The PDK used here is IHP SG13G2 with a modified .lib file: the timing, capacitance and power values were changed, while the .lef, .gds and wire RC files are unchanged. All results below are for the modified .lib, and differ from what the original PDK gives.

`src/rtl/mux_scan_sel.sv`:
```
// mux_scan_sel: N-channel, W-bit registered multiplexer with two modes.
//   Direct mode (mode=0): clocked data selector, z <= data_in[sel] each
//   cycle while en_n is low.
//   Scan mode (mode=1): a start pulse in IDLE snapshots every channel.
//   The snapshot is then streamed one channel per accepted handshake on
//   z/z_valid/z_ready. done pulses after the last word is accepted.
// Ports:
//   clk, rst      clock and synchronous active-high reset
//   en_n          active-low enable; raising it mid-scan aborts the scan
//   mode, sel     mode select and direct-mode channel select
//   start         begins a scan (sampled in IDLE only)
//   data_in       channel i at bits [i*WIDTH +: WIDTH]
//   z, z_n        registered output and its bitwise complement
//   z_valid       z holds valid data
//   z_ready       downstream accepts z (scan mode only)
//   ch            index of the channel currently on z
//   busy, done    scan in progress / one-cycle completion pulse
module mux_scan_sel #(
  parameter int WIDTH    = 1,
  parameter int CHANNELS = 8
) (
  input  logic                        clk,
  input  logic                        rst,
  input  logic                        en_n,
  input  logic                        mode,
  input  logic [$clog2(CHANNELS)-1:0] sel,
  input  logic                        start,
  input  logic [CHANNELS*WIDTH-1:0]   data_in,
  output logic [WIDTH-1:0]            z,
  output logic [WIDTH-1:0]            z_n,
  output logic                        z_valid,
  input  logic                        z_ready,
  output logic [$clog2(CHANNELS)-1:0] ch,
  output logic                        busy,
  output logic                        done
);

  localparam int SEL_W = $clog2(CHANNELS);
  localparam logic [SEL_W-1:0] CH_LAST = SEL_W'(CHANNELS - 1);

  typedef enum logic {IDLE, SCAN} state_t;

  state_t                      state_q, state_d;
  logic [WIDTH-1:0]            z_q, z_d;
  logic                        z_valid_q, z_valid_d;
  logic [SEL_W-1:0]            ch_q, ch_d;
  logic                        busy_q, busy_d;
  logic                        done_q, done_d;
  logic [CHANNELS*WIDTH-1:0]   snap_q, snap_d;

  // Channel extraction that yields zero for indices past the last channel,
  // so non-power-of-two banks never index outside the vector.
  function automatic logic [WIDTH-1:0] pick(
    input logic [CHANNELS*WIDTH-1:0] vec,
    input logic [SEL_W-1:0]          idx
  );
    logic [WIDTH-1:0] r;
    r = '0;
    for (int i = 0; i < CHANNELS; i++) begin
      if (idx == SEL_W'(i)) r = vec[i*WIDTH +: WIDTH];
    end
    return r;
  endfunction

  always_comb begin
    state_d   = state_q;
    z_d       = z_q;
    z_valid_d = z_valid_q;
    ch_d      = ch_q;
    busy_d    = busy_q;
    done_d    = 1'b0;
    snap_d    = snap_q;
    unique case (state_q)
      IDLE: begin
        busy_d = 1'b0;
        if (en_n) begin
          z_d       = '0;
          z_valid_d = 1'b0;
        end else if (!mode) begin
          z_d       = pick(data_in, sel);
          ch_d      = sel;
          z_valid_d = 1'b1;
        end else if (!start) begin
          z_d       = '0;
          z_valid_d = 1'b0;
        end else begin
          // First word goes out on the same edge that captures the snapshot.
          snap_d    = data_in;
          z_d       = data_in[WIDTH-1:0];
          ch_d      = '0;
          z_valid_d = 1'b1;
          busy_d    = 1'b1;
          state_d   = SCAN;
        end
      end
      SCAN: begin
        if (en_n) begin
          z_d       = '0;
          z_valid_d = 1'b0;
          busy_d    = 1'b0;
          state_d   = IDLE;
        end else if (z_valid_q && z_ready) begin
          if (ch_q != CH_LAST) begin
            ch_d = ch_q + 1'b1;
            z_d  = pick(snap_q, ch_q + 1'b1);
          end else begin
            z_d       = '0;
            z_valid_d = 1'b0;
            busy_d    = 1'b0;
            done_d    = 1'b1;
            state_d   = IDLE;
          end
        end
      end
      default: state_d = IDLE;
    endcase
  end

  always_ff @(posedge clk) begin
    if (rst) begin
      state_q   <= IDLE;
      z_q       <= '0;
      z_valid_q <= 1'b0;
      ch_q      <= '0;
      busy_q    <= 1'b0;
      done_q    <= 1'b0;
    end else begin
      state_q   <= state_d;
      z_q       <= z_d;
      z_valid_q <= z_valid_d;
      ch_q      <= ch_d;
      busy_q    <= busy_d;
      done_q    <= done_d;
    end
  end

  // Snapshot is only meaningful while in SCAN, so it needs no reset.
  always_ff @(posedge clk) begin
    snap_q <= snap_d;
  end

  assign z       = z_q;
  assign z_n     = ~z_q;
  assign z_valid = z_valid_q;
  assign ch      = ch_q;
  assign busy    = busy_q;
  assign done    = done_q;

endmodule

```
`config.mk`:
```
export PLATFORM = ihp-sg13g2
export DESIGN_NAME = mux_scan_sel
export DESIGN_NICKNAME = d
export VERILOG_FILES = /design/src/rtl/mux_scan_sel.sv
export SDC_FILE = /design/constraint.sdc
export NUM_CORES = 1
export LEC_CHECK = 0
export BUFFER_PORTS_ARGS = -buffer_cell sg13g2_buf_2
export CORE_MARGIN = 25
export CORE_UTILIZATION = 30
export CTS_CLUSTER_DIAMETER = 50
export CTS_CLUSTER_SIZE = 6
export DETAILED_ROUTE_END_ITERATION = 12
export HOLD_SLACK_MARGIN = 0.15
export LIB_FILES = /design/modified/sg13g2_stdcell_typ_1p20V_25C.lib
export PLACE_DENSITY = 0.56
export SYNTH_ARGS = -nofsm -noshare
export SYNTH_HDL_FRONTEND = slang
export SYNTH_SLANG_ARGS = --single-unit
```
`constraint.sdc`:
```
create_clock -name clk -period 0.92 [get_ports clk]
set_clock_uncertainty 0.05 [all_clocks]
set_input_delay 0.092 -clock clk [delete_from_list [all_inputs] [get_ports clk]]
set_output_delay 0.092 -clock clk [all_outputs]
set_load 0.1 [all_outputs]
```
`ihp-sg13g2_excerpts/config.mk`:
```
# Some lines of ihp-sg13g2/config.mk
# A value set with ?= is a default, which the design's own settings replace.
export DONT_USE_CELLS += \
sg13g2_lgcp_1 \
sg13g2_sighold \
sg13g2_slgcp_1 \
sg13g2_dfrbp_2
export MIN_ROUTING_LAYER    ?= Metal2
export MAX_ROUTING_LAYER    ?= Metal5
```
`ihp-sg13g2_excerpts/tech.lef`:
```
# Some lines of ihp-sg13g2/lef/sg13g2_tech.lef
LAYER Metal1
  TYPE ROUTING ;
  DIRECTION HORIZONTAL ;
  PITCH 0.42 ;
  WIDTH 0.16 ;
END Metal1
LAYER Metal2
  TYPE ROUTING ;
  DIRECTION VERTICAL ;
  PITCH 0.48 ;
  WIDTH 0.20 ;
END Metal2
LAYER Metal3
  TYPE ROUTING ;
  DIRECTION HORIZONTAL ;
  PITCH 0.42 ;
  WIDTH 0.20 ;
END Metal3
LAYER Metal4
  TYPE ROUTING ;
  DIRECTION VERTICAL ;
  PITCH 0.48 ;
  WIDTH 0.20 ;
END Metal4
LAYER Metal5
  TYPE ROUTING ;
  DIRECTION HORIZONTAL ;
  PITCH 0.42 ;
  WIDTH 0.20 ;
END Metal5
# Some lines of ihp-sg13g2/lef/sg13g2_stdcell.lef
SITE CoreSite
  CLASS CORE ;
  SIZE 0.48 BY 3.78 ;
END CoreSite
```
`ihp-sg13g2_excerpts/setRC.tcl`:
```
# Some lines of ihp-sg13g2/setRC.tcl
# kohm/um and pF/um, for estimates until the routed wires are extracted.
set_layer_rc -layer Metal2 -resistance 2.53519E-03 -capacitance 1.69121E-04
set_layer_rc -layer Metal3 -resistance 1.54329E-03 -capacitance 1.82832E-04
set_layer_rc -layer Metal4 -resistance 6.31424E-04 -capacitance 1.66454E-04
set_layer_rc -layer Metal5 -resistance 6.84051E-04 -capacitance 8.57431E-05
set_wire_rc -signal -resistance 2.07259E-03 -capacitance 1.73072E-04
set_wire_rc -clock -resistance 2.48603E-03 -capacitance 1.44812E-04
```
`ihp-sg13g2_excerpts/modified/cells.lib`:
```
/* Modified .lib (not the original IHP SG13G2 values) */
/* Excerpt of the modified library that the flow read. It holds, for a selection of cell families,
   the type with the most total area after synthesis of the first run. Some cells of the worst setup
   path after layout of the first run are included. Delay tables are given for some arcs of that
   path, cut to the rows and columns near its slews and loads. Where several tables fit an arc's
   edges, the slowest sets its delay; tables that set no delay on this path are left out. The other
   tables are samples, cut to their first index points. Other cells, attributes and tables are
   omitted. */
/* /design/modified/sg13g2_stdcell_typ_1p20V_25C.lib (modified) */
library (sg13g2_stdcell_typ_1p20V_25C) {
  delay_model : table_lookup;
  capacitive_load_unit (1,pf);
  leakage_power_unit : "1pW";
  time_unit : "1ns";
  voltage_unit : "1V";
  input_threshold_pct_fall : 50;
  input_threshold_pct_rise : 50;
  nom_voltage : 1.2;
  output_threshold_pct_fall : 50;
  output_threshold_pct_rise : 50;
  slew_lower_threshold_pct_fall : 20;
  slew_lower_threshold_pct_rise : 20;
  slew_upper_threshold_pct_fall : 80;
  slew_upper_threshold_pct_rise : 80;
  power_lut_template (POWER_7x7ds1) {
    variable_1 : input_transition_time;
    variable_2 : total_output_net_capacitance;
  }
  lu_table_template (TIMING_DELAY_7x7ds1) {
    variable_1 : input_net_transition;
    variable_2 : total_output_net_capacitance;
  }
  power_lut_template (passive_POWER_7x1ds1) {
    variable_1 : input_transition_time;
  }
  cell (sg13g2_a21oi_1) {
    area : 9.072;
    cell_leakage_power : 196.9;
    pin (Y) {
      direction : "output";
      function : "!((A1*A2)+B1)";
      max_capacitance : 0.3;
    }
    pin (A1) {
      direction : "input";
      capacitance : 0.0022303;
      rise_capacitance : 0.00220958;
      fall_capacitance : 0.00225102;
    }
    pin (A2) {
      direction : "input";
      capacitance : 0.00225662;
      rise_capacitance : 0.00229091;
      fall_capacitance : 0.00222234;
    }
    pin (B1) {
      direction : "input";
      capacitance : 0.00212993;
      rise_capacitance : 0.00218211;
      fall_capacitance : 0.00207776;
    }
  }
  cell (sg13g2_a221oi_1) {
    area : 14.5152;
    pin (Y) {
      direction : "output";
      function : "!((A1*A2)+(B1*B2)+C1)";
      max_capacitance : 0.3;
      timing () {
        related_pin : "B2";
        timing_sense : negative_unate;
        timing_type : combinational;
        when : "(A1 * !A2 * B1 * !C1)";
        cell_rise (TIMING_DELAY_7x7ds1) {
          index_1 ("0.0186, 0.0966");
          index_2 ("0.001, 0.0234");
          values ( \
            "0.116996, 0.334521", \
            "0.148531, 0.367973" \
          );
        }
      }
    }
    pin (A1) {
      direction : "input";
      capacitance : 0.00219525;
      rise_capacitance : 0.00217652;
      fall_capacitance : 0.00221397;
    }
    pin (A2) {
      direction : "input";
      capacitance : 0.00222183;
      rise_capacitance : 0.00225756;
      fall_capacitance : 0.0021861;
    }
    pin (B1) {
      direction : "input";
      capacitance : 0.00216415;
      rise_capacitance : 0.002158;
      fall_capacitance : 0.00217031;
    }
    pin (B2) {
      direction : "input";
      capacitance : 0.00223524;
      rise_capacitance : 0.00228308;
      fall_capacitance : 0.0021874;
    }
    pin (C1) {
      direction : "input";
      capacitance : 0.00211337;
      rise_capacitance : 0.00217069;
      fall_capacitance : 0.00205604;
    }
  }
  cell (sg13g2_and2_2) {
    area : 10.8864;
    cell_leakage_power : 286.035;
    pin (X) {
      direction : "output";
      function : "(A*B)";
      max_capacitance : 0.6;
      timing () {
        related_pin : "A";
        timing_sense : positive_unate;
        timing_type : combinational;
        cell_rise (TIMING_DELAY_7x7ds1) {
          index_1 ("0.0186, 0.0966");
          index_2 ("0.001, 0.0468, 0.078");
          values ( \
            "0.0582773, 0.113534, 0.14478", \
            "0.0840938, 0.139948, 0.171194" \
          );
        }
      }
    }
    pin (A) {
      direction : "input";
      capacitance : 0.00190398;
      rise_capacitance : 0.00190698;
      fall_capacitance : 0.00190097;
    }
    pin (B) {
      direction : "input";
      capacitance : 0.00191492;
      rise_capacitance : 0.00195856;
      fall_capacitance : 0.00187127;
    }
  }
  cell (sg13g2_buf_8) {
    area : 23.5872;
    cell_leakage_power : 685.763;
    pin (X) {
      direction : "output";
      function : "A";
      max_capacitance : 2.4;
      internal_power () {
        related_pin : "A";
        rise_power (POWER_7x7ds1) {
          index_1 ("0.0186, 0.0966, 0.174");
          index_2 ("0.001, 0.1872");
          values ( \
            "0.0645855, 0.0719721", \
            "0.0633133, 0.0684245", \
            "0.0641083, 0.0673547" \
          );
        }
      }
    }
    pin (A) {
      direction : "input";
      capacitance : 0.00676697;
      rise_capacitance : 0.00687999;
      fall_capacitance : 0.00665395;
    }
  }
  cell (sg13g2_dfrbpq_1) {
    area : 48.9888;
    cell_leakage_power : 612.619;
    pin (Q) {
      direction : "output";
      function : "IQ";
      max_capacitance : 0.3;
      timing () {
        related_pin : "CLK";
        timing_sense : non_unate;
        timing_type : rising_edge;
        cell_rise (TIMING_DELAY_7x7ds1) {
          index_1 ("0.0186, 0.0966, 0.174");
          index_2 ("0.001, 0.0234, 0.039");
          values ( \
            "0.134428, 0.190538, 0.22779", \
            "0.166739, 0.223344, 0.260695", \
            "0.188815, 0.245315, 0.282657" \
          );
        }
      }
    }
    pin (CLK) {
      direction : "input";
      capacitance : 0.00249271;
      rise_capacitance : 0.00267242;
      fall_capacitance : 0.00228306;
      internal_power () {
        rise_power (passive_POWER_7x1ds1) {
          index_1 ("0.0186, 0.0966, 0.174");
          values ( \
            "0.0149132, 0.0143917, 0.0144273" \
          );
        }
      }
    }
    pin (D) {
      direction : "input";
      capacitance : 0.00127766;
      rise_capacitance : 0.00126858;
      fall_capacitance : 0.00128675;
    }
    pin (RESET_B) {
      direction : "input";
      capacitance : 0.00457799;
      rise_capacitance : 0.00458693;
      fall_capacitance : 0.00457054;
    }
    ff (IQ,IQN) {
      clear : "RESET_B'";
      clocked_on : "CLK";
      next_state : "D";
    }
  }
  cell (sg13g2_dlygate4sd3_1) {
    area : 16.3296;
    pin (X) {
      direction : "output";
      function : "A";
      max_capacitance : 0.3;
      timing () {
        related_pin : "A";
        timing_sense : positive_unate;
        timing_type : combinational;
        cell_rise (TIMING_DELAY_7x7ds1) {
          index_1 ("0.0186, 0.0966, 0.174");
          index_2 ("0.001, 0.0234, 0.039");
          values ( \
            "0.313996, 0.384889, 0.425696", \
            "0.350959, 0.421886, 0.462619", \
            "0.378263, 0.449115, 0.490026" \
          );
        }
      }
    }
    pin (A) {
      direction : "input";
      capacitance : 0.00118638;
      rise_capacitance : 0.0011717;
      fall_capacitance : 0.00120108;
    }
  }
  cell (sg13g2_inv_1) {
    area : 5.4432;
    cell_leakage_power : 57.9629;
    pin (Y) {
      direction : "output";
      function : "!(A)";
      max_capacitance : 0.3;
      timing () {
        related_pin : "A";
        timing_sense : negative_unate;
        timing_type : combinational;
        cell_rise (TIMING_DELAY_7x7ds1) {
          index_1 ("0.0186, 0.0966");
          index_2 ("0.001, 0.0234");
          values ( \
            "0.0217986, 0.0899907", \
            "0.0422234, 0.135022" \
          );
        }
      }
    }
    pin (A) {
      direction : "input";
      capacitance : 0.00286745;
      rise_capacitance : 0.0029192;
      fall_capacitance : 0.00281571;
    }
  }
  cell (sg13g2_mux2_1) {
    area : 18.144;
    cell_leakage_power : 310.387;
    pin (X) {
      direction : "output";
      function : "(!S*A0)+(S*A1)";
      max_capacitance : 0.3;
      timing () {
        related_pin : "A1";
        timing_sense : positive_unate;
        timing_type : combinational;
        cell_rise (TIMING_DELAY_7x7ds1) {
          index_1 ("0.0186, 0.0966");
          index_2 ("0.001, 0.0234, 0.039");
          values ( \
            "0.0828545, 0.164844, 0.21372", \
            "0.119706, 0.203528, 0.252578" \
          );
        }
      }
      internal_power () {
        related_pin : "S";
        rise_power (POWER_7x7ds1) {
          index_1 ("0.0186, 0.0966, 0.174");
          index_2 ("0.001, 0.0234, 0.039");
          values ( \
            "0.012889, 0.0134295, 0.0134685", \
            "0.0127593, 0.0132724, 0.0133553", \
            "0.012715, 0.0131275, 0.013215" \
          );
        }
      }
    }
    pin (A0) {
      direction : "input";
      capacitance : 0.0020298;
      rise_capacitance : 0.0020608;
      fall_capacitance : 0.0019988;
    }
    pin (A1) {
      direction : "input";
      capacitance : 0.00210577;
      rise_capacitance : 0.00213664;
      fall_capacitance : 0.00207489;
    }
    pin (S) {
      direction : "input";
      capacitance : 0.00368673;
      rise_capacitance : 0.00372051;
      fall_capacitance : 0.00365294;
    }
  }
  cell (sg13g2_nand2b_1) {
    area : 9.072;
    cell_leakage_power : 190.355;
    pin (Y) {
      direction : "output";
      function : "!(!A_N*B)";
      max_capacitance : 0.3;
      timing () {
        related_pin : "A_N";
        timing_sense : positive_unate;
        timing_type : combinational;
        cell_rise (TIMING_DELAY_7x7ds1) {
          index_1 ("0.0186, 0.0966");
          index_2 ("0.001, 0.0234");
          values ( \
            "0.0474018, 0.106982", \
            "0.0777514, 0.137851" \
          );
        }
      }
    }
    pin (A_N) {
      direction : "input";
      capacitance : 0.00213007;
      rise_capacitance : 0.00215849;
      fall_capacitance : 0.00210165;
    }
    pin (B) {
      direction : "input";
      capacitance : 0.0028741;
      rise_capacitance : 0.00298652;
      fall_capacitance : 0.00276169;
    }
  }
  cell (sg13g2_nor2_1) {
    area : 7.2576;
    cell_leakage_power : 91.2159;
    pin (Y) {
      direction : "output";
      function : "!(A+B)";
      max_capacitance : 0.3;
    }
    pin (A) {
      direction : "input";
      capacitance : 0.00249336;
      rise_capacitance : 0.00246999;
      fall_capacitance : 0.00251673;
    }
    pin (B) {
      direction : "input";
      capacitance : 0.00239363;
      rise_capacitance : 0.00245407;
      fall_capacitance : 0.00233318;
    }
  }
  cell (sg13g2_nor4_1) {
    area : 10.8864;
    pin (Y) {
      direction : "output";
      function : "!(A+B+C+D)";
      max_capacitance : 0.3;
      timing () {
        related_pin : "D";
        timing_sense : negative_unate;
        timing_type : combinational;
        cell_rise (TIMING_DELAY_7x7ds1) {
          index_1 ("0.0186, 0.0966, 0.174");
          index_2 ("0.001, 0.0234, 0.039");
          values ( \
            "0.0463336, 0.221445, 0.34066", \
            "0.0622313, 0.238004, 0.357776", \
            "0.0745791, 0.25562, 0.375291" \
          );
        }
      }
    }
    pin (A) {
      direction : "input";
      capacitance : 0.00244913;
      rise_capacitance : 0.00242097;
      fall_capacitance : 0.00247729;
    }
    pin (B) {
      direction : "input";
      capacitance : 0.00246246;
      rise_capacitance : 0.00245497;
      fall_capacitance : 0.00246994;
    }
    pin (C) {
      direction : "input";
      capacitance : 0.00243731;
      rise_capacitance : 0.00244866;
      fall_capacitance : 0.00242595;
    }
    pin (D) {
      direction : "input";
      capacitance : 0.00232272;
      rise_capacitance : 0.00239806;
      fall_capacitance : 0.0022474;
    }
  }
  cell (sg13g2_o21ai_1) {
    area : 9.072;
    cell_leakage_power : 195.026;
    pin (Y) {
      direction : "output";
      function : "!((A1+A2)*B1)";
      max_capacitance : 0.3;
      timing () {
        related_pin : "A1";
        timing_sense : negative_unate;
        timing_type : combinational;
        cell_rise (TIMING_DELAY_7x7ds1) {
          index_1 ("0.0186, 0.0966, 0.174");
          index_2 ("0.001, 0.0234");
          values ( \
            "0.0427786, 0.143121", \
            "0.0610229, 0.16386", \
            "0.0728858, 0.18161" \
          );
        }
      }
    }
    pin (A1) {
      direction : "input";
      capacitance : 0.00256238;
      rise_capacitance : 0.00263278;
      fall_capacitance : 0.00249198;
    }
    pin (A2) {
      direction : "input";
      capacitance : 0.00253886;
      rise_capacitance : 0.00268093;
      fall_capacitance : 0.00239678;
    }
    pin (B1) {
      direction : "input";
      capacitance : 0.00243932;
      rise_capacitance : 0.00250771;
      fall_capacitance : 0.00237093;
    }
  }
  cell (sg13g2_or2_1) {
    area : 9.072;
    cell_leakage_power : 216.003;
    pin (X) {
      direction : "output";
      function : "(A+B)";
      max_capacitance : 0.3;
      timing () {
        related_pin : "A";
        timing_sense : positive_unate;
        timing_type : combinational;
        cell_rise (TIMING_DELAY_7x7ds1) {
          index_1 ("0.0186, 0.0966");
          index_2 ("0.001, 0.0234");
          values ( \
            "0.060876, 0.132128", \
            "0.101013, 0.17283" \
          );
        }
      }
    }
    pin (A) {
      direction : "input";
      capacitance : 0.001975;
      rise_capacitance : 0.00196744;
      fall_capacitance : 0.00198255;
    }
    pin (B) {
      direction : "input";
      capacitance : 0.0018377;
      rise_capacitance : 0.00187917;
      fall_capacitance : 0.00179622;
    }
  }
  cell (sg13g2_tiehi) {
    area : 7.2576;
    cell_leakage_power : 62.7114;
    pin (L_HI) {
      direction : "output";
      function : "1";
    }
  }
  cell (sg13g2_xnor2_1) {
    area : 14.5152;
    cell_leakage_power : 311.627;
    pin (Y) {
      direction : "output";
      function : "!(A^B)";
      max_capacitance : 0.3;
      timing () {
        related_pin : "A";
        timing_sense : non_unate;
        timing_type : combinational;
        cell_rise (TIMING_DELAY_7x7ds1) {
          index_1 ("0.0186, 0.0966, 0.174");
          index_2 ("0.001, 0.0234");
          values ( \
            "0.0505884, 0.173366", \
            "0.0762022, 0.203282", \
            "0.0921139, 0.229121" \
          );
        }
      }
    }
    pin (A) {
      direction : "input";
      capacitance : 0.0059591;
      rise_capacitance : 0.00599428;
      fall_capacitance : 0.00592392;
    }
    pin (B) {
      direction : "input";
      capacitance : 0.00539361;
      rise_capacitance : 0.00541619;
      fall_capacitance : 0.00537103;
    }
  }
}
```
(results with the modified .lib)
# Word level (Yosys, flattened, before mapping)
# Index checks and enable logic that the tools add are counted.
[totals]
ff_bits = 16
input_bits = 17
elab_cells = 86
[classes]
addsub = 1
eq_ne = 22
n_mux = 45
n_bitwise = 4
n_reduce_logical = 7
[op_table]
columns = ["cell", "n"]
rows = [
  ["two-way mux 1 bit", 34],
  ["== test 3 bit (second input constant)", 8],
  ["two-way mux 3 bit", 6],
  ["== test 3 x 2 -> 1 bit (second input constant)", 4],
  ["inequality test 3 bit (second input constant)", 3],
  ["case mux 1 bit (2 select lines)", 4],
  ["== test 3 x 1 -> 1 bit (second input constant)", 2],
  ["logical NOT 3 bit", 2],
  ["case mux 3 bit (2 select lines)", 1],
  ["AND reduction 5 bit", 1],
  ["inequality test 2 x 1 -> 1 bit (second input constant)", 2],
  ["inequality test 2 bit (second input constant)", 2],
  ["inverter 1 bit", 4],
  ["AND reduction 4 bit", 1],
  ["OR reduction 4 bit", 1],
  ["adder 3 x 1 -> 3 bit (second input constant)", 1],
  ["inequality test 3 x 2 -> 1 bit (second input constant)", 1],
  ["AND reduction 2 bit", 1],
  ["logical AND 1 bit", 1],
]

# Logic depth before layout (Yosys ltp)
# Gate-level depths: netlist of the first run.
[logic_depth]
depth_word = 14
depth_mapped = 6
ltp_nobuf = 5

# Least setup slack after synthesis of the first run
# No wires, ideal clock.
[synth_timing]
path_type = "register to register"
startpoint = "register, netlist name z"
endpoint = "register z_q, in the netlist z"
setup_ps = 125
t_arrival_ps = 1057
required_time_ps = 745
setup_slack_ps = -312
path_stages_with_launch = 3
synth_period_minus_slack_ps = 1232
cell_sequence = "dfrbpq_1 > inv_1 > a221oi_1"
[synth_lines]
columns = ["element", "line_no", "source"]
rows = [
  ["end signal: assignment", "129", "z_q <= z_d;"],
  ["end: declaration", "44", "logic [WIDTH-1:0] z_q, z_d;"],
]

# Worst setup path after layout of the first run
[layout_timing]
startpoint = "input data_in[5]"
endpoint = "register z_q, in the netlist z"
[layout_between]
elab_chain_cells = 6
[layout_rtl]
columns = ["element", "line_no", "source"]
rows = [
  ["start: declaration", "28", "input logic [CHANNELS*WIDTH-1:0] data_in,"],
  ["two-way mux 1 bit (3 in a row)", "60", "if (idx == SEL_W'(i)) r = vec[i*WIDTH +: WIDTH];"],
  ["two-way mux 1 bit", "79", "end else if (!mode) begin"],
  ["two-way mux 1 bit", "76", "if (en_n) begin"],
  ["case mux 1 bit (2 select lines)", "73", "unique case (state_q)"],
]
# Every way passes these cells.
# A chain may end at the register's enable or synchronous reset.

# Use of the excerpt's cells after synthesis of the first run
[synth_cell_usage]
columns = ["cell", "n", "total_area_um2"]
rows = [
  ["dfrbpq_1", 15, 734.8],
  ["mux2_1", 9, 163.3],
  ["buf_8", 4, 94.3],
  ["a21oi_1", 9, 81.6],
  ["nor2_1", 7, 50.8],
  ["nand2b_1", 5, 45.4],
  ["o21ai_1", 5, 45.4],
  ["inv_1", 8, 43.5],
  ["a221oi_1", 2, 29.0],
  ["nor4_1", 2, 21.8],
  ["xnor2_1", 1, 14.5],
  ["and2_2", 1, 10.9],
  ["or2_1", 1, 9.1],
  ["tiehi", 1, 7.3],
  ["other types (12)", 26, 281.1],
  ["total", 96, 1632.8],
]

# Cell delays on the worst setup path of the routed design of the first run
# With extracted wires. A load is pins plus wire; the timer also models wire resistance, so a delay can differ from the table's value at that load.
[layout_launch]
path_type = "input to register"
input_arrival_ns = 0.0920
[layout_arcs]
columns = ["cell", "pins", "edges", "wire_delay_in_ns", "input_transition_ns", "fanout", "load_pF", "arc_delay_ns", "out_arrival_ns"]
rows = [
  ["dlygate4sd3_1", "A->X", "rise->rise", 0.0000, 0.0000, 2, 0.0076, 0.3261, 0.4181],
  ["mux2_1", "A1->X", "rise->rise", 0.0001, 0.0462, 1, 0.0032, 0.1040, 0.5222],
  ["nor3_1", "C->Y", "rise->fall", 0.0000, 0.0371, 1, 0.0050, 0.0254, 0.5476],
  ["nor4_1", "D->Y", "fall->rise", 0.0000, 0.0228, 1, 0.0033, 0.0652, 0.6129],
  ["a22oi_1", "B1->Y", "rise->fall", 0.0000, 0.0758, 1, 0.0064, 0.0903, 0.7032],
  ["a221oi_1", "B2->Y", "fall->rise", 0.0001, 0.0786, 1, 0.0018, 0.1494, 0.8527],
]
[layout_capture]
t_arrival_ns = 0.8527
required_time_ns = 0.9080
setup_slack_ns = 0.0553

(results with the modified .lib)
==> key figures, run 1 <==
Run status
  – Outcome: completed

Clock tree
  – Hold buffers post-CTS: 11
  – Clk Latency, worst-skew pair: 0.16 ns
  – CTS buffer count: 5
  – H-Tree Depth: 2
  – # clock sinks: 15
  – Worst-path clk slew: 0.04 ns
  – Root buf cell: buf_4
  – CTS tree: done
  – CTS max path bufs: 2

Global routing
  – Metal4 Use GR: 0
  – Number of global-route vias before repair: 873
  – Initial antenna violation count: 0
  – GR Overflow Total: 0
  – Metal3 Usage GRT: 0.0403
  – Metal2 GRT Util: 0.100
  – GRT Max-Usage Layer: Metal2
  – First-pass GRT wire length: 5620 µm
  – Aggregate global-route resource usage: 0.0332
  – Largest net degree at the start of global routing: 9

Drt
  – DRT Pass-1 Iters: 4
  – Routed WL: 3550 µm
  – Vias/cell: 5.35
  – Final ANT Viol Nets: 0
  – DR WL/cell: 22.6 µm
  – Residual DRC count: 0
  – Via count: 840
  – Drt initial violations: 36

Synth
  – Sequential fraction of the synthesis area: 0.450
  – Yosys warning total: 1
  – Cell variety after synth: 26
  – Avg Inst Size Synth: 17.0 µm²
  – Synth Flop Type: dfrbpq_1
  – Netlist Area Pre-Place: 1630 µm²
  – Number of synthesized register bits: 15
  – Mapped Cells: 96

Timing
  – Worst Max-Slew Pin Slew: 0.200 ns
  – Finish-stage setup viols: 0
  – Pins over their fanout limit: 0
  – Fin Setup TNS: 0 ns
  – FMAX: 1160 MHz
  – Max_slew headroom: 0.920
  – Unrepaired setup endpoints after global routing: true
  – Crit path time final: 0.865 ns
  – Max-slew violations: 0
  – Hold Fails Final Rpt: 0
  – Period utilization: 0.940

Finish
  – Proportion of layout cells with a drive suffix above 1: 0.236
  – Design area: 2200 µm²
  – Most frequent cells in the layout: 22 x buf_2, 15 x tiehi, 14 x buf_1
  – Most common cell after layout, fill and taps aside: buf_2
  – Synth-to-Final Area Change: 34.7%
  – Non-filler instance count after layout: 157
  – Final #Nets: 173
  – Antenna Cells: 0

Placement
  – DP Wirelength: 2850 µm
  – DP Area: 1930 µm²
  – Gpl congestion: 0.451
  – # placed instances: 138
  – Port-buffer cells: 24

Pwr
  – Flop pwr share: 0.604
  – Switching share of power: 0.141
  – Clock group share of total power: 0.245
  – Power Total: 2.24 mW
  – Share of total power in combinational logic: 0.152
  – Pwr dens: 1020 nW/µm²
  – Worst vdd rail ir drop: 5.30 mV
  – Internal power: 1.92 mW
  – Leakage power: 214 nW
  – Psw: 0.316 mW

Floorplan
  – I/O pins: 25
  – Row cnt: 19
  – Die area: 15300 µm²
  – Effective utilization at floorplan: 0.312
  – Chip width: 124 µm
  – Die Y-Extent: 124 µm
  – Tap Cells: 0
  – Core ar.: 5240 µm²

Setup path
  – Worst Setup End Kind: flip-flop
  – Kind of critical path: in -> reg
  – Slowest stage delay, CP: 0.33 ns
  – Bufs and invs on worst path: 1
  – Highest-delay cell along the critical path: dlygate4sd3_1
  – Critical Path Fanout Max: 2
  – CP cell instances: dlygate4sd3_1 > mux2_1 > nor3_1 > nor4_1 > a22oi_1 > a221oi_1
  – Worst path top cell family by delay: buffers and inverters
  – WP data arrival: 0.85 ns
  – Setup crit start kind: input port
  – WP data required: 0.91 ns

Hold path
  – Hold Path Class: in -> reg

Job
  – Max-cap viol count: 0
## worst min-delay path: stages
cell	delay [ns]
buf_2	0.05
and2_2	0.07
nand4_1	0.08
nor3_1	0.04
## metal layers
metal	up-vias	wire [µm]
Metal1	456	-
Metal2	369	2260
Metal3	15	1220
Metal4	0	67
Metal5	-	0
## final timing paths
kind	from	endpoint	slack, ns	cells past startpoint
worst max-delay path	data_in[5]	z	0.06	6
worst min-delay path	z_ready	done	0.15	4
worst max register to register	state_q	ch[0]	0.06	4
worst min register to register	snap_q[6]	snap_q[6]	0.20	2
## flip-flops by register name, summed over array words and instances, names as in the netlist
| name | count |
|---|---|
| state_q | 1 |
| z_valid | 1 |
| z | 1 |
| snap_q | 7 |
| busy | 1 |
| done | 1 |
| ch | 3 |
## power groups by stage
stage	clock (mW)	sequential, mW	combinational, mW
3_3_place_gp	0	1.36	0.295
6_report	0.547	1.35	0.339
4_1_cts	0.560	1.35	0.344
2_1_floorplan	0	1.39	0.192
3_5_place_dp	0	1.36	0.295
5_1_grt	0.595	1.36	0.366
## repair_timing
action	CTS	global route
setup endpoints to repair	0	3
endpoints found under the hold margin	15	1
gates resized for setup	0	4
setup buffers	0	3
## Yosys cell counts (all sizes together), types with 3 or more instances
library cell  number  share of area
dfrbpq            15           0.45
a21oi             10          0.059
mux2               9           0.10
inv                8          0.027
nor2               7          0.031
buf                6          0.068
nand2b             5          0.028
nor3               5          0.028
o21ai              5          0.028
nand3              4          0.022
a21o               3          0.023
a22oi              3          0.020
nand2              3          0.013
## final cells by class
class                      instances  area, µm²
inverter                           8       49.0
tie                               15        109
clock buffer                       7       87.1
multi-input combinational         66        744
clock inverter                     1       5.44
fill                             358       3040
timing repair buffer              45        461
sequential                        15        744
## metrics by stage
step	setup slack, ns	hold slack (ns)	utilization
CTS	0.00725	0.140	0.421
floorplan	-0.0223	0.113	-
global placement	0.0248	0.182	0.369
finish	0.0553	0.145	0.420
global route	-0.00279	0.150	0.420
detailed placement	0.0293	0.181	0.369
## logic make-up (layout without fill, tap and decap cells)
| logic type | Yosys count | count (layout) | share of synthesized area |
|---|---|---|---|
| multiplexers | 10 | 10 | 0.123 |
| buffers and inverters | 14 | 61 | 0.0945 |
| other | 1 | 15 | 0.00444 |
| AND/OR/NAND/NOR | 32 | 32 | 0.171 |
| flip-flops | 15 | 15 | 0.450 |
| AO/OA/AOI/OAI | 23 | 23 | 0.148 |
| XOR/XNOR | 1 | 1 | 0.00889 |
Note: power is estimated with default switching activity, not from simulation.
==> inputs of run 2 (changes only) <==
--- a/config.mk
+++ b/config.mk
@@ -13,2 +13,3 @@
 export DETAILED_ROUTE_END_ITERATION = 12
+export GPL_ROUTABILITY_DRIVEN = 0
 export HOLD_SLACK_MARGIN = 0.15
--- a/constraint.sdc
+++ b/constraint.sdc
@@ -4,2 +4,2 @@
 set_output_delay 0.092 -clock clk [all_outputs]
-set_load 0.1 [all_outputs]
+set_load 0.005 [all_outputs]
(results with the modified .lib)
==> run 2 against run 1 <==
Compared with the run above:
- cell area is 1.8% higher
- highest routed layer unchanged
- count of clock-buffer cells in the layout is 2 lower
- sequential share of layout area is 0.77 points lower
- worst hold slack worse by 0.0039 ns
- critical endpoint is now z_valid
- largest power group unchanged
- die area stayed put
==> key figures, run 2 (same netlist as run 1, synthesis figures left out) <==
Drt
  – WL Metal4: 43 µm (was 67 µm)
  – Routed WL: 3620 µm (was 3550 µm)
  – Residual DRC count: 0 (unchanged)
  – Final ANT Viol Nets: 0 (unchanged)
  – Drt initial violations: 35 (was 36)
  – Via count: 826 (was 840)
  – WL Metal2: 2200 µm (was 2260 µm)
  – DRT Pass-1 Iters: 4 (unchanged)
  – Vias/cell: 5.16 (was 5.35)
  – DR WL/cell: 22.6 µm (about the same)
  – Routed length on Metal3: 1380 µm (was 1220 µm)

Finish
  – Area of the multi-input gates: 742 µm² (was 744 µm²)
  – FF/Latch Area: 740 µm² (was 744 µm²)
  – Max reg flops: 7 (unchanged)
  – Final #Nets: 178 (was 173)
  – Synth-to-Final Area Change: 37.1% (was 34.7%)
  – Proportion of layout cells with a drive suffix above 1: 0.244 (was 0.236)
  – Number of fill cells: 342 (was 358)
  – Most common cell after layout, fill and taps aside: buf_2 (unchanged)
  – Most frequent cells in the layout: 27 x buf_2, 15 x tiehi, 12 x dfrbpq_1 (was 22 x buf_2, 15 x tiehi, 14 x buf_1)
  – Reg with most FFs: snap_q (unchanged)
  – Antenna Cells: 0 (unchanged)
  – Non-filler instance count after layout: 160 (was 157)

Pwr
  – Flop pwr share: 0.623 (was 0.604)
  – Internal power: 1.89 mW (was 1.92 mW)
  – Worst vdd rail ir drop: 5.05 mV (was 5.30 mV)
  – Clock group share of total power: 0.234 (was 0.245)
  – Psw: 0.264 mW (was 0.316 mW)
  – Pwr dens: 963 nW/µm² (was 1020 nW/µm²)
  – Leakage power: 216 nW (was 214 nW)
  – Switching share of power: 0.122 (was 0.141)
  – Share of total power in combinational logic: 0.143 (was 0.152)

Placement
  – Port-buffer cells: 24 (unchanged)
  – # placed instances: 139 (was 138)
  – DP Wirelength: 2840 µm (was 2850 µm)

Clock tree
  – # clock sinks: 15 (unchanged)
  – H-Tree Depth: 2 (unchanged)
  – CTS buffer count: 5 (unchanged)
  – CTS max path bufs: 2 (unchanged)
  – Clk Latency, worst-skew pair: 0.16 ns (about the same)
  – Worst-path clk slew: 0.04 ns (about the same)
  – CTS tree: done (unchanged)
  – Root buf cell: buf_4 (unchanged)
  – Hold buffers post-CTS: 11 (unchanged)

Floorplan
  – Effective utilization at floorplan: 0.312 (unchanged)
  – Row cnt: 19 (unchanged)
  – Chip width: 124 µm (unchanged)
  – Die Y-Extent: 124 µm (unchanged)
  – Tap Cells: 0 (unchanged)
  – I/O pins: 25 (unchanged)
  – Core ar.: 5240 µm² (unchanged)
  – Die area: 15300 µm² (unchanged)

Timing
  – Hold Fails Final Rpt: 0 (unchanged)
  – Max_slew headroom: 0.956 (was 0.920)
  – Fin Setup TNS: 0 ns (unchanged)
  – Finish-stage setup viols: 0 (unchanged)
  – Crit path time final: 0.861 ns (was 0.865 ns)
  – Pins over their fanout limit: 0 (unchanged)
  – FMAX: 1160 MHz (about the same)
  – Period utilization: 0.936 (was 0.940)
  – Max-slew violations: 0 (unchanged)
  – Unrepaired setup endpoints after global routing: false (was true)
  – Worst Max-Slew Pin Slew: 0.111 ns (was 0.200 ns)

Setup path
  – Bufs and invs on worst path: 1 (unchanged)
  – Worst path top cell family by delay: buffers and inverters (unchanged)
  – Kind of critical path: reg -> reg (was in -> reg)
  – Worst Setup End Kind: flip-flop (unchanged)
  – Slowest stage delay, CP: 0.35 ns (was 0.33 ns)
  – Setup crit start kind: flip-flop (was input port)
  – Highest-delay cell along the critical path: dlygate4sd3_1 (unchanged)
  – WP data required: 0.93 ns (was 0.91 ns)
  – Critical Path Fanout Max: 5 (was 2)
  – WP data arrival: 0.87 ns (was 0.85 ns)
  – CP cell instances: a21o_1 > dlygate4sd3_1 > a21oi_1 (was dlygate4sd3_1 > mux2_1 > nor3_1 > nor4_1 > a22oi_1 > a221oi_1)

Hold path
  – Hold Path Class: in -> reg (unchanged)

Global routing
  – Aggregate global-route resource usage: 0.0347 (was 0.0332)
  – GR Overflow Total: 0 (unchanged)
  – First-pass GRT wire length: 5820 µm (was 5620 µm)
  – Largest net degree at the start of global routing: 9 (unchanged)
  – Number of global-route vias before repair: 894 (was 873)
  – Initial antenna violation count: 0 (unchanged)

Run status
  – Outcome: completed (unchanged)

Job
  – Max-cap viol count: 0 (unchanged)
-- run 2: cell count changes in the layout (fill, tap and decap cells not counted), moves of 2 or more --
cell / delta
dlygate4sd2_1: -2
buf_2: +5
buf_1: -3
dlygate4sd3_1: +2
dfrbpq_1: +2
dfrbpq_2: -2
-- run 2: worst paths after layout --
kind         cells past startpoint  slack, ns  startpoint        end
max reg2reg                      3       0.06     state_q    z_valid
min reg2reg                      2       0.21   snap_q[6]  snap_q[6]
max                              3       0.06     state_q    z_valid
min                              5       0.14        en_n    state_q
-- run 2: worst min-delay path, stage by stage --
cell     delay, ns
buf_2         0.05
nor4_1        0.02
buf_2         0.09
a21oi_1       0.05
nor2_1        0.02
-- run 2: through the flow --
stage	utilization	cell area (µm²)	setup slack (ns)	power, mW	hold WS, ns
after CTS	0.416	2180	0.00432	2.15	0.142
final	0.427	2240	0.0589	2.16	0.141
after floorplan	-	1730	0.110	1.52	0.113
after global routing	0.427	2240	0.0101	2.24	0.144
after global placement	0.367	1920	0.0639	1.59	0.182
after detailed placement	0.367	1920	0.0196	1.60	0.180
-- run 2: final cells by class --
cell class / count / share of cell area
flip-flops and latches: 15 / 0.331
clock inverters: 1 / 0.00243
multi-input cells: 66 / 0.331
tie cells: 15 / 0.0486
repair buffers: 50 / 0.235
inverters: 8 / 0.0194
clock buffers: 5 / 0.0324
-- run 2: layer usage --
metal,up-vias,track usage,share of wire
Metal4,0,0,0.012
Metal3,8,0.0489,0.38
Metal1,465,-,-
Metal2,353,0.0955,0.61
Metal5,-,0,0
-- run 2: repair_timing --
action | CTS | global route
resized for setup | 0 | 8
endpoints found under the setup margin | 0 | 5
endpoints found under the hold margin | 15 | 1
setup buffers | 0 | 5
-- run 2: power by group through the flow --
stage	clock (mW)	combinational, mW	sequential, mW
after floorplan	0	0.182	1.34
after global placement	0	0.240	1.35
after detailed placement	0	0.242	1.35
after CTS	0.516	0.290	1.34
after global routing	0.554	0.334	1.35
final	0.504	0.309	1.34
